--- src/rtl/uart_rx_cfg.sv ---
// Parametrised UART receiver: 2-flop synchronizer, mid-bit 3-sample majority vote,
// optional parity, 1-2 stop bits and sticky error flags behind a rdy/clr_rdy handshake.
module uart_rx_cfg #(
  parameter int CLK_DIV   = 34,
  parameter int DATA_BITS = 8,
  parameter int PARITY    = 0,
  parameter int STOP_BITS = 1,
  parameter int RX_INV    = 0
) (
  input  logic                 clk,
  input  logic                 rst_n,
  input  logic                 RX,
  input  logic                 clr_rdy,
  output logic [DATA_BITS-1:0] rx_data,
  output logic                 rdy,
  output logic                 parity_err,
  output logic                 frame_err,
  output logic                 overrun
);

  localparam int BAUD_W = $clog2(CLK_DIV);
  localparam int BIT_W  = $clog2(DATA_BITS);
  localparam logic [BAUD_W-1:0] BAUD_HALF = BAUD_W'(CLK_DIV / 2 - 1);
  localparam logic [BAUD_W-1:0] BAUD_FULL = BAUD_W'(CLK_DIV - 1);
  localparam logic [BIT_W-1:0]  LAST_DATA = BIT_W'(DATA_BITS - 1);
  localparam logic [BIT_W-1:0]  LAST_STOP = BIT_W'(STOP_BITS - 1);

  typedef enum logic [2:0] {IDLE, START, DATA, PAR, STOP} state_t;
  state_t state, state_nxt;

  logic                 line, sync1, rx_s, rx_s_d;
  logic [BAUD_W-1:0]    baud_cnt;
  logic [BIT_W-1:0]     bit_idx;
  logic [DATA_BITS-1:0] shreg;
  logic                 vote2, vote1, bit_val, tick, start_edge;
  logic                 last_data, last_stop, par_exp, perr, ferr;
  logic                 shift_en, idx_step, idx_clr, par_chk, stop_chk, deliver;

  assign line = (RX_INV != 0) ? ~RX : RX;

  // Flops reset to the idle level so a reset never looks like a start edge
  always_ff @(posedge clk or negedge rst_n) begin
    if (!rst_n) begin
      sync1  <= 1'b1;
      rx_s   <= 1'b1;
      rx_s_d <= 1'b1;
    end else begin
      sync1  <= line;
      rx_s   <= sync1;
      rx_s_d <= rx_s;
    end
  end

  assign start_edge = (state == IDLE) && rx_s_d && !rx_s;
  assign tick       = (state != IDLE) && (baud_cnt == '0);
  assign bit_val    = (vote2 & vote1) | (vote2 & rx_s) | (vote1 & rx_s);
  assign last_data  = (bit_idx == LAST_DATA);
  assign last_stop  = (bit_idx == LAST_STOP);
  assign par_exp    = (PARITY == 2) ? ^shreg : ~^shreg;

  always_ff @(posedge clk or negedge rst_n) begin
    if (!rst_n) state <= IDLE;
    else        state <= state_nxt;
  end

  always_comb begin
    state_nxt = state;
    case (state)
      IDLE:    if (start_edge) state_nxt = START;
      START:   if (tick) state_nxt = bit_val ? IDLE : DATA;
      DATA:    if (tick && last_data) state_nxt = (PARITY != 0) ? PAR : STOP;
      PAR:     if (tick) state_nxt = STOP;
      STOP:    if (tick && last_stop) state_nxt = IDLE;
      default: state_nxt = IDLE;
    endcase
  end

  always_comb begin
    shift_en = 1'b0;
    idx_step = 1'b0;
    idx_clr  = 1'b0;
    par_chk  = 1'b0;
    stop_chk = 1'b0;
    deliver  = 1'b0;
    if (tick) begin
      case (state)
        START: idx_clr = 1'b1;
        DATA: begin
          shift_en = 1'b1;
          if (last_data) idx_clr = 1'b1;
          else           idx_step = 1'b1;
        end
        PAR: par_chk = 1'b1;
        STOP: begin
          stop_chk = 1'b1;
          if (last_stop) deliver = 1'b1;
          else           idx_step = 1'b1;
        end
        default: ;
      endcase
    end
  end

  // The votes at baud_cnt 2 and 1 are combined with the live rx_s at 0
  always_ff @(posedge clk or negedge rst_n) begin
    if (!rst_n) begin
      baud_cnt <= '0;
      bit_idx  <= '0;
      vote2    <= 1'b1;
      vote1    <= 1'b1;
      shreg    <= '0;
      perr     <= 1'b0;
      ferr     <= 1'b0;
    end else begin
      if (start_edge)
        baud_cnt <= BAUD_HALF;
      else if (state != IDLE)
        baud_cnt <= (baud_cnt == '0) ? BAUD_FULL : baud_cnt - 1'b1;
      if (baud_cnt == BAUD_W'(2)) vote2 <= rx_s;
      if (baud_cnt == BAUD_W'(1)) vote1 <= rx_s;
      if (idx_clr)       bit_idx <= '0;
      else if (idx_step) bit_idx <= bit_idx + 1'b1;
      if (shift_en) shreg <= {bit_val, shreg[DATA_BITS-1:1]};
      if (start_edge) begin
        perr <= 1'b0;
        ferr <= 1'b0;
      end else begin
        if (par_chk && (bit_val != par_exp)) perr <= 1'b1;
        if (stop_chk && !bit_val)            ferr <= 1'b1;
      end
    end
  end

  // Completion beats a simultaneous clr_rdy; the flags then describe only the new word
  always_ff @(posedge clk or negedge rst_n) begin
    if (!rst_n) begin
      rx_data    <= '0;
      rdy        <= 1'b0;
      parity_err <= 1'b0;
      frame_err  <= 1'b0;
      overrun    <= 1'b0;
    end else if (deliver) begin
      rx_data    <= shreg;
      rdy        <= 1'b1;
      parity_err <= (parity_err & ~clr_rdy) | perr;
      frame_err  <= (frame_err & ~clr_rdy) | ferr | ~bit_val;
      overrun    <= (overrun | rdy) & ~clr_rdy;
    end else if (clr_rdy) begin
      rdy        <= 1'b0;
      parity_err <= 1'b0;
      frame_err  <= 1'b0;
      overrun    <= 1'b0;
    end
  end

endmodule

--- config.mk ---
export PLATFORM = asap7
export DESIGN_NAME = uart_rx_cfg
export DESIGN_NICKNAME = d
export VERILOG_FILES = /design/src/rtl/uart_rx_cfg.sv
export SDC_FILE = /design/constraint.sdc
export NUM_CORES = 1
export LEC_CHECK = 0
export ABC_CLOCK_PERIOD_IN_PS = 655
export BUFFER_PORTS_ARGS = -buffer_cell BUFx2_ASAP7_75t_R
export CORE_ASPECT_RATIO = 1.1
export CORE_UTILIZATION = 35
export CORNER = WC
export CTS_CLUSTER_DIAMETER = 15
export CTS_CLUSTER_SIZE = 8
export DETAILED_ROUTE_END_ITERATION = 10
export PLACE_DENSITY = 0.62
export SETUP_SLACK_MARGIN = 30.0
export SYNTH_ARGS = -nofsm -noshare
export SYNTH_HDL_FRONTEND = slang
export SYNTH_SLANG_ARGS = --single-unit
--- constraint.sdc ---
# times in ps, capacitances in fF
create_clock -name clk -period 655 [get_ports clk]
set_clock_uncertainty 20 [all_clocks]
set_input_delay 32.75 -clock clk [delete_from_list [all_inputs] [get_ports clk]]
set_output_delay 32.75 -clock clk [all_outputs]
set_load 5 [all_outputs]
* Word level (Yosys, flattened, before mapping)
Cells that the tools add are included.
W data, S select, Z words.
** Word-level totals
- Register bits :: 39
- Latch bits :: 0
- Bits in writable memories :: 0
- Bits in read-only memories :: 0
- Input bits :: 4
- Output and inout port bits :: 12
- Word-level logic and storage cells :: 102
- Memories kept :: 0
** Operators by class
- Add/sub/neg operators :: 2
- $mul :: 0
- Divide/modulo/power cells :: 0
- Order comparisons :: 0
- Eq/ne operators :: 13
- Shift-type cells :: 0
- Muxes and demuxes :: 37
- Bitwise logic cells :: 14
- Reductions and logical operators :: 20
** Operators by type and width (number)
- $mux W1 :: 23
- $mux W3 :: 7
- $mux W6 :: 3
- $pmux W3 S5 :: 1
- $ne A2 B2 Y1 const B :: 5
- $reduce_bool A2 Y1 :: 5
- $reduce_xnor A8 Y1 :: 1
- $logic_and A1 B1 Y1 :: 7
- $and A1 B1 Y1 :: 6
- $eq A3 B2 Y1 const B :: 2
- $eq A3 B3 Y1 const B :: 2
- $eq A6 B1 Y1 const B :: 1
- $eq A6 B2 Y1 const B :: 1
- $logic_not A3 Y1 :: 2
- $logic_not A6 Y1 :: 1
- $or A1 B1 Y1 :: 6
- $sub A6 B1 Y6 const B :: 1
- $reduce_and A5 Y1 :: 1
- $pmux W1 S2 :: 2
- $add A3 B1 Y3 const B :: 1
- $eq A3 B1 Y1 const B :: 1
- $reduce_bool A3 Y1 :: 1
- $logic_not A1 Y1 :: 2
- $mux W2 :: 1
- other kinds (2) :: 3

* Longest topological paths before layout
Gate-level depths: netlist of the first run.
- Depth after elaboration :: 7
- Depth in mapped cells :: 6
- Depth with buffers taken out :: 5

* Worst setup path after synthesis of the first run
Ideal clock, no wire load.
- Path kind :: register -> register
- From :: register baud_cnt[2]
- To :: register rx_data[0]
- Arrival :: 373.8 ps
- Slack :: 226.6 ps
- Cell stages (with the launch flop) :: 6
- Path buffers :: 1
- Period minus slack after synthesis :: 428.4 ps
- Path through :: DFFASRHQNx1 AND4x2 AND3x4 AND5x2 BUFx6f OA21x2
** On the way
- Cells in the longest elaborated chain, start to end :: 3
** Ends and longest elaborated chain
- start, declared :: line 32 : logic [BAUD_W-1:0] baud_cnt;
- start signal, assigned :: line 118 : baud_cnt <= (baud_cnt == '0) ? BAUD_FULL : baud_cnt - 1'b1;
- $logic_not A6 Y1 :: line 55 : assign tick = (state != IDLE) && (baud_cnt == '0);
- $logic_and A1 B1 Y1 :: line 55
- $mux W1 :: line 85 : if (tick) begin
- end signal, assigned :: line 143 : rx_data <= shreg;
- end, declared :: line 14 : output logic [DATA_BITS-1:0] rx_data,
No other way between the ends.
A chain may end at the register's enable or synchronous reset.

* Worst setup path in the final report of the first run
- From :: register baud_cnt[2]
- To :: register shreg[7]
** On the way
- Cells in the longest elaborated chain, start to end :: 3
** Ends and longest elaborated chain
- $logic_not A6 Y1 :: line 55
- $logic_and A1 B1 Y1 :: line 55
- $mux W1 :: line 85
- end signal, assigned :: line 123 : if (shift_en) shreg <= {bit_val, shreg[DATA_BITS-1:1]};
- end, declared :: line 34 : logic [DATA_BITS-1:0] shreg;
No other way between the ends.

==> results.json, run 1 <==
{
  "outcome": "finished, final reports clean",
  "diodes": 0,
  "clkSinkCount": 39,
  "gr-usage-m2_pct": 11.2,
  "worst_pin_slew_ps": 200,
  "maxCapViolCount": 0,
  "clkSlewWorstSetupHoldPaths_ps": 53,
  "r2r_slack_ps": 180,
  "post_layout_nonfiller_instances": 329,
  "min_path_type": "primary input to flip-flop",
  "multi_input_area_um2": 13.3,
  "placed_cells": 310,
  "setup_violations": 0,
  "worstPathMaxFanout": 12,
  "pin_count": 16,
  "end_kind": "flip-flop",
  "fmax_mhz": 2110,
  "netlist_top_cells_area": "DFFASRHQNx1 (50%), OA21x2 (5.8%), XNOR2x2 (5.4%)",
  "cts_setup_buffers": 0,
  "globalRoute.busiestLayer": "M2",
  "yosys_warnings": 1,
  "cts_buffers": 5,
  "gp_congestion": 0.510,
  "regArea_um2": 14.8,
  "seq_area_frac_synth_pct": 49.6,
  "vdd_drop_max_uv": 1340,
  "cts-htree-levels": 2,
  "holdWs_ps": 2.78,
  "grt_util_m3_pct": 8.99,
  "rsz0062_at_grt": "no",
  "hold_violations": 0,
  "worstPathRequired_ps": 691,
  "gr-usage-m4_pct": 1.79,
  "grt_max_degree": 31,
  "io_buffers": 15,
  "areaGrowthSynthToFinish_pct": 18.8,
  "start_util_pct": 36.0,
  "slowest_stage": "OR4x1",
  "final_util_pct": 42.8,
  "layout_common_cells": "DFFASRHQNx1 (39), TIEHIx1 (39), BUFx2 (33)",
  "arrival_ps": 511,
  "start_kind": "flip-flop",
  "nets": 262,
  "crit_buf_inv": 0,
  "cts_tree": "built",
  "via_per_inst": 5.65,
  "coreArea_um2": 82.7,
  "maxSlewViolCount": 0,
  "slowest_delay_ps": 118,
  "die_h_um": 11.7,
  "dr_wl_m4_um": 41,
  "routedWlPerCell_um": 1.38,
  "min-delay-start": "RX",
  "hold-path-cell-count": 4,
  "grt-ovfl-total": 0,
  "synth_top_area_share_pct": 49.6,
  "placed_area_um2": 34.0,
  "first_pass_iters": 4,
  "r2r_start": "baud_cnt[2]$_DFFE_PN0P_",
  "dp.final_hpwl_um": 318,
  "postSynthCellCount": 194,
  "cts-root-buf": "BUFx2",
  "drc_errors": 0,
  "cp_top_family": "simple AND/OR/NAND/NOR gates",
  "rr_worst_depth": 5,
  "finish.instance_area_um2": 35.4,
  "power.density_nw_per_um2": 6330,
  "cp_cell_sequence": "AND4x2 > NAND3x1 > OR4x1 > NAND2x1 > OA21x2",
  "grt_use_total_pct": 4.68,
  "synth_area_um2": 29.8,
  "min_delay_worst_endpoint": "sync1$_DFF_PN1_",
  "n_fill_cell": 425,
  "synth-seq-cells": 39,
  "wirelength_um": 454,
  "drive_above_1_share_pct": 31.3,
  "rows": 35,
  "routedLengthm2_um": 185,
  "m3WireLength_um": 220,
  "path_class": "flip-flop to flip-flop",
  "tns_ps": 0,
  "vias": 1860,
  "p_leak_nw": 342,
  "grt_pass1_wl_um": 766,
  "antenna_left": 0,
  "period_minus_slack_ps": 475,
  "rr_endpoint": "shreg[7]$_DFFE_PN0P_",
  "clock_latency_ps": 81,
  "relSlewSlack_pct": 37.5,
  "drt-initial-drc-count": 50,
  "ys_types": 29,
  "die_w_um": 10.8,
  "avgSynthCellArea_um2": 0.154,
  "synth_top_cell_by_area": "DFFASRHQNx1",
  "period_share_pct": 72.5,
  "clk_path_buf_depth": 2,
  "die-area_um2": 126,
  "first_global_vias": 1688
}
[report_power, final]
part | internal (mW) | switching, mW
sequential | 0.0667 | 0.0246
combinational | 0.0612 | 0.0450
clock | 0.00833 | 0.0180
[worst min-delay path, cell delays in order]
cell and delay [ps]:
BUFx2 23, BUFx2 26, BUFx2 26, BUFx2 26
[cell families after synthesis]
logic type                Yosys count  synth area share [%]
AOI/OAI and AO/OA                  44                  16.5
other                               1                 0.147
and+or+nand+nor                    69                  22.7
DFF                                39                  49.6
buffers and inverters              31                  5.58
xor gates and xnor gates           10                  5.38
[sequential cells by signal, indices dropped and copies added (netlist names), 3 cells and up]
name      cells
baud_cnt      6
shreg         8
state         3
rx_data       8
bit_idx       3
[area by class of cell]
| cell class | count | share of cell area, % |
|---|---|---|
| Clock buffer | 6 | 1.24 |
| Clock inverter | 2 | 0.412 |
| Inverter | 23 | 2.84 |
| Multi-Input combinational cell | 123 | 37.6 |
| Sequential cell | 39 | 41.8 |
| Tap cell | 70 | 5.77 |
| Tie cell | 39 | 4.82 |
| Timing Repair Buffer | 27 | 5.56 |
[routing by layer]
| metal | share of wire, % | vias to the layer above |
|---|---|---|
| M4 | 9.0 | 11 |
| M3 | 48 | 78 |
| M6 | 0 | 0 |
| M7 | 0 | - |
| M2 | 41 | 1033 |
| M5 | 1.3 | 0 |
| M1 | - | 738 |
[through the flow]
stage                     setup WS [ps]  total power [mW]
final                               180             0.224
after global routing                164             0.233
after CTS                           179             0.226
after detailed placement            186             0.198
after global placement              190             0.198
after floorplan                     227             0.187
[Yosys cell counts]
master and n:
AND5x1 1, OA211x2 1, AND4x2 1, AND3x1 11, OR2x2 2, AND5x2 1, OAI22x1 2, AOI21x1 10
OA21x2 17, AOI211x1 1, TIEHIx1 1, OR3x1 5, NOR2x1 9, XNOR2x2 10, BUFx6f 1, AO21x1 7
INVx1 23, AOI221x1 1, NAND2x1 13, AND4x1 6, AND3x4 1, OAI21x1 3, BUFx2 7, DFFASRHQNx1 39
OR4x1 4, AND2x2 12, OA22x2 1, AO22x1 1, NAND3x1 3
[worst max-delay path by stage]
stage	start	to	slack, ps	cells past startpoint
after floorplan	baud_cnt[2]$_DFFE_PN0P_	rx_data[0]$_DFFE_PN0P_	227	5
after global placement	baud_cnt[2]$_DFFE_PN0P_	shreg[7]$_DFFE_PN0P_	190	5
after detailed placement	baud_cnt[2]$_DFFE_PN0P_	shreg[7]$_DFFE_PN0P_	186	5
after CTS	baud_cnt[2]$_DFFE_PN0P_	shreg[7]$_DFFE_PN0P_	179	5
after global routing	baud_cnt[2]$_DFFE_PN0P_	shreg[7]$_DFFE_PN0P_	164	5
final	baud_cnt[2]$_DFFE_PN0P_	shreg[7]$_DFFE_PN0P_	180	5
[timing repair]
action / CTS / global route
gates resized for setup: 0 / 0
hold endpoints to repair: 35 / 2
hold buffers: 10 / 1
setup endpoints to repair: 0 / 0
No activity file was read; power rests on OpenSTA's default activity.
==> run 2: changes to the inputs <==
--- a/config.mk
+++ b/config.mk
@@ -5,7 +5,7 @@
 export SDC_FILE = /design/constraint.sdc
 export NUM_CORES = 1
 export LEC_CHECK = 0
-export ABC_CLOCK_PERIOD_IN_PS = 655
+export ABC_CLOCK_PERIOD_IN_PS = 490
 export BUFFER_PORTS_ARGS = -buffer_cell BUFx2_ASAP7_75t_R
 export CORE_ASPECT_RATIO = 1.1
 export CORE_UTILIZATION = 35
==> constraint.sdc (replaced) <==
# times in ps, capacitances in fF
create_clock -name clk -period 490 [get_ports clk]
set_clock_uncertainty 20 [all_clocks]
set_input_delay 24.5 -clock clk [delete_from_list [all_inputs] [get_ports clk]]
set_output_delay 24.5 -clock clk [all_outputs]
set_load 5 [all_outputs]
==> run 2 against run 1 <==
Against the previous run:
- cell count up 3.0%
- critical path depth rose by 1
- via count grew 1.5%
- highest routed layer unchanged
==> results.json, run 2 (synthesis gave the netlist of run 1 again) <==
{
  "die_w_um": 10.8,
  "cp_cell_sequence": "AND4x2 > NAND3x1 > OR4x1 > AO21x1 > OAI21x1 > BUFx2",
  "rows": 35,
  "placed_cells": 317,
  "cts-root-buf": "BUFx2",
  "final_util_pct": 44.0,
  "coreArea_um2": 82.7,
  "tns_ps": 0,
  "grt_use_total_pct": 4.87,
  "path_class": "flip-flop to flip-flop",
  "dp.final_hpwl_um": 330,
  "layout_common_cells": "BUFx2 (42), DFFASRHQNx1 (39), TIEHIx1 (39)",
  "start_kind": "flip-flop",
  "period_minus_slack_ps": 441,
  "maxCapViolCount": 0,
  "grt-ovfl-total": 0,
  "p_leak_nw": 359,
  "clkSinkCount": 39,
  "grt_pass1_wl_um": 785,
  "start_util_pct": 36.0,
  "largest_registers": "rx_data: 8 flops, shreg: 8 flops, baud_cnt: 6 flops",
  "clock_latency_ps": 79,
  "cts_buffers": 5,
  "gp_congestion": 0.500,
  "areaGrowthSynthToFinish_pct": 22.0,
  "cp_top_family": "simple AND/OR/NAND/NOR gates",
  "wirelength_um": 457,
  "r2r_slack_ps": 49,
  "vdd_drop_max_uv": 2060,
  "end_kind": "flip-flop",
  "p_total_uw": 312,
  "setup_violations": 0,
  "die_h_um": 11.7,
  "post_layout_nonfiller_instances": 339,
  "routedWlPerCell_um": 1.35,
  "period_share_pct": 89.9,
  "die-area_um2": 126,
  "worstPathMaxFanout": 8,
  "crit_buf_inv": 1,
  "worst_pin_slew_ps": 179,
  "grt_max_degree": 25,
  "drt-initial-drc-count": 89,
  "arrival_ps": 473,
  "power.density_nw_per_um2": 8590,
  "pin_count": 16,
  "io_buffers": 15,
  "holdWs_ps": 6.44,
  "maxSlewViolCount": 0,
  "cts_tree": "built",
  "diodes": 0,
  "min_path_type": "primary input to flip-flop",
  "via_per_inst": 5.57,
  "final_common_cell": "BUFx2",
  "nets": 272,
  "fmax_mhz": 2270,
  "vias": 1887,
  "first_global_vias": 1735,
  "drive_above_1_share_pct": 33.8,
  "slowest_delay_ps": 113,
  "hold_violations": 0,
  "relSlewSlack_pct": 44.1,
  "cts-htree-levels": 2,
  "outcome": "finished, final reports clean",
  "antenna_left": 0,
  "clkSlewWorstSetupHoldPaths_ps": 55,
  "slowest_stage": "DFFASRHQNx1",
  "first_pass_iters": 2,
  "rsz0062_at_grt": "no",
  "worstPathRequired_ps": 523,
  "clk_path_buf_depth": 2,
  "drc_errors": 0
}
==> run 2: cell count changes in the layout (fill, tap and decap cells not counted) <==
cell   change
BUFx2      +9
INVx4      +1
INVx3      -2
BUFx8      +2
==> run 2: layer usage <==
| metal | vias up | GRT usage (%) | routed length (µm) | part of all wire [%] |
|---|---|---|---|---|
| M1 | 758 | - | - | - |
| M2 | 1045 | 11.5 | 181 | 40 |
| M3 | 77 | 9.18 | 225 | 49 |
| M4 | 7 | 2.05 | 42 | 9.2 |
| M5 | 0 | 1.23 | 7 | 1.5 |
| M6 | 0 | 0 | 0 | 0 |
| M7 | - | 0 | 0 | 0 |
==> run 2: where the power goes <==
part	internal, mW	switching [mW]
clock network	0.0197	0.0238
registers	0.0891	0.0251
logic	0.0851	0.0691
total	0.194	0.118
==> run 2: metrics by stage <==
step                worst slack (ps)  area [µm²]
floorplan                       61.6        31.5
global placement                62.2        34.5
detailed placement              60.1        34.5
CTS                             40.6        36.2
global route                    36.3        36.3
finish                          49.5        36.3
==> run 2: worst paths after layout <==
path | from | cells past startpoint | to
worst max-delay path | baud_cnt[4]$_DFFE_PN0P_ | 6 | frame_err$_DFFE_PN0P_
worst min-delay path | clr_rdy | 5 | rdy$_DFFE_PN0P_
worst max register to register | baud_cnt[4]$_DFFE_PN0P_ | 6 | frame_err$_DFFE_PN0P_
worst min register to register | sync1$_DFF_PN1_ | 1 | rx_s$_DFF_PN1_
max in group asynchronous | rst_n | 5 | rx_s$_DFF_PN1_
min in group asynchronous | rst_n | 5 | rx_data[5]$_DFFE_PN0P_
==> run 2: worst reg2reg max path: stages, from the launching register on <==
cell and delay, ps:
DFFASRHQNx1 113, AND4x2 72, NAND3x1 42, OR4x1 82, AO21x1 44, OAI21x1 13, BUFx2 30
==> run 2: cell type report <==
| class | instances | area (µm²) |
|---|---|---|
| fill | 409 | 46.3 |
| sequential | 39 | 14.8 |
| multi-input combinational | 123 | 13.3 |
| timing repair buffer | 37 | 2.70 |
| tap | 70 | 2.04 |
| tie | 39 | 1.71 |
| inverter | 23 | 1.01 |
| clock buffer | 7 | 0.714 |
| clock inverter | 1 | 0.0875 |
==> run 2: timing repair <==
| action | CTS | global route |
|---|---|---|
| setup buffers | 0 | 2 |
| hold buffers | 12 | 0 |
| hold endpoints to repair | 29 | 0 |
| endpoints found under the setup margin | 0 | 1 |
| resized for setup | 0 | 0 |
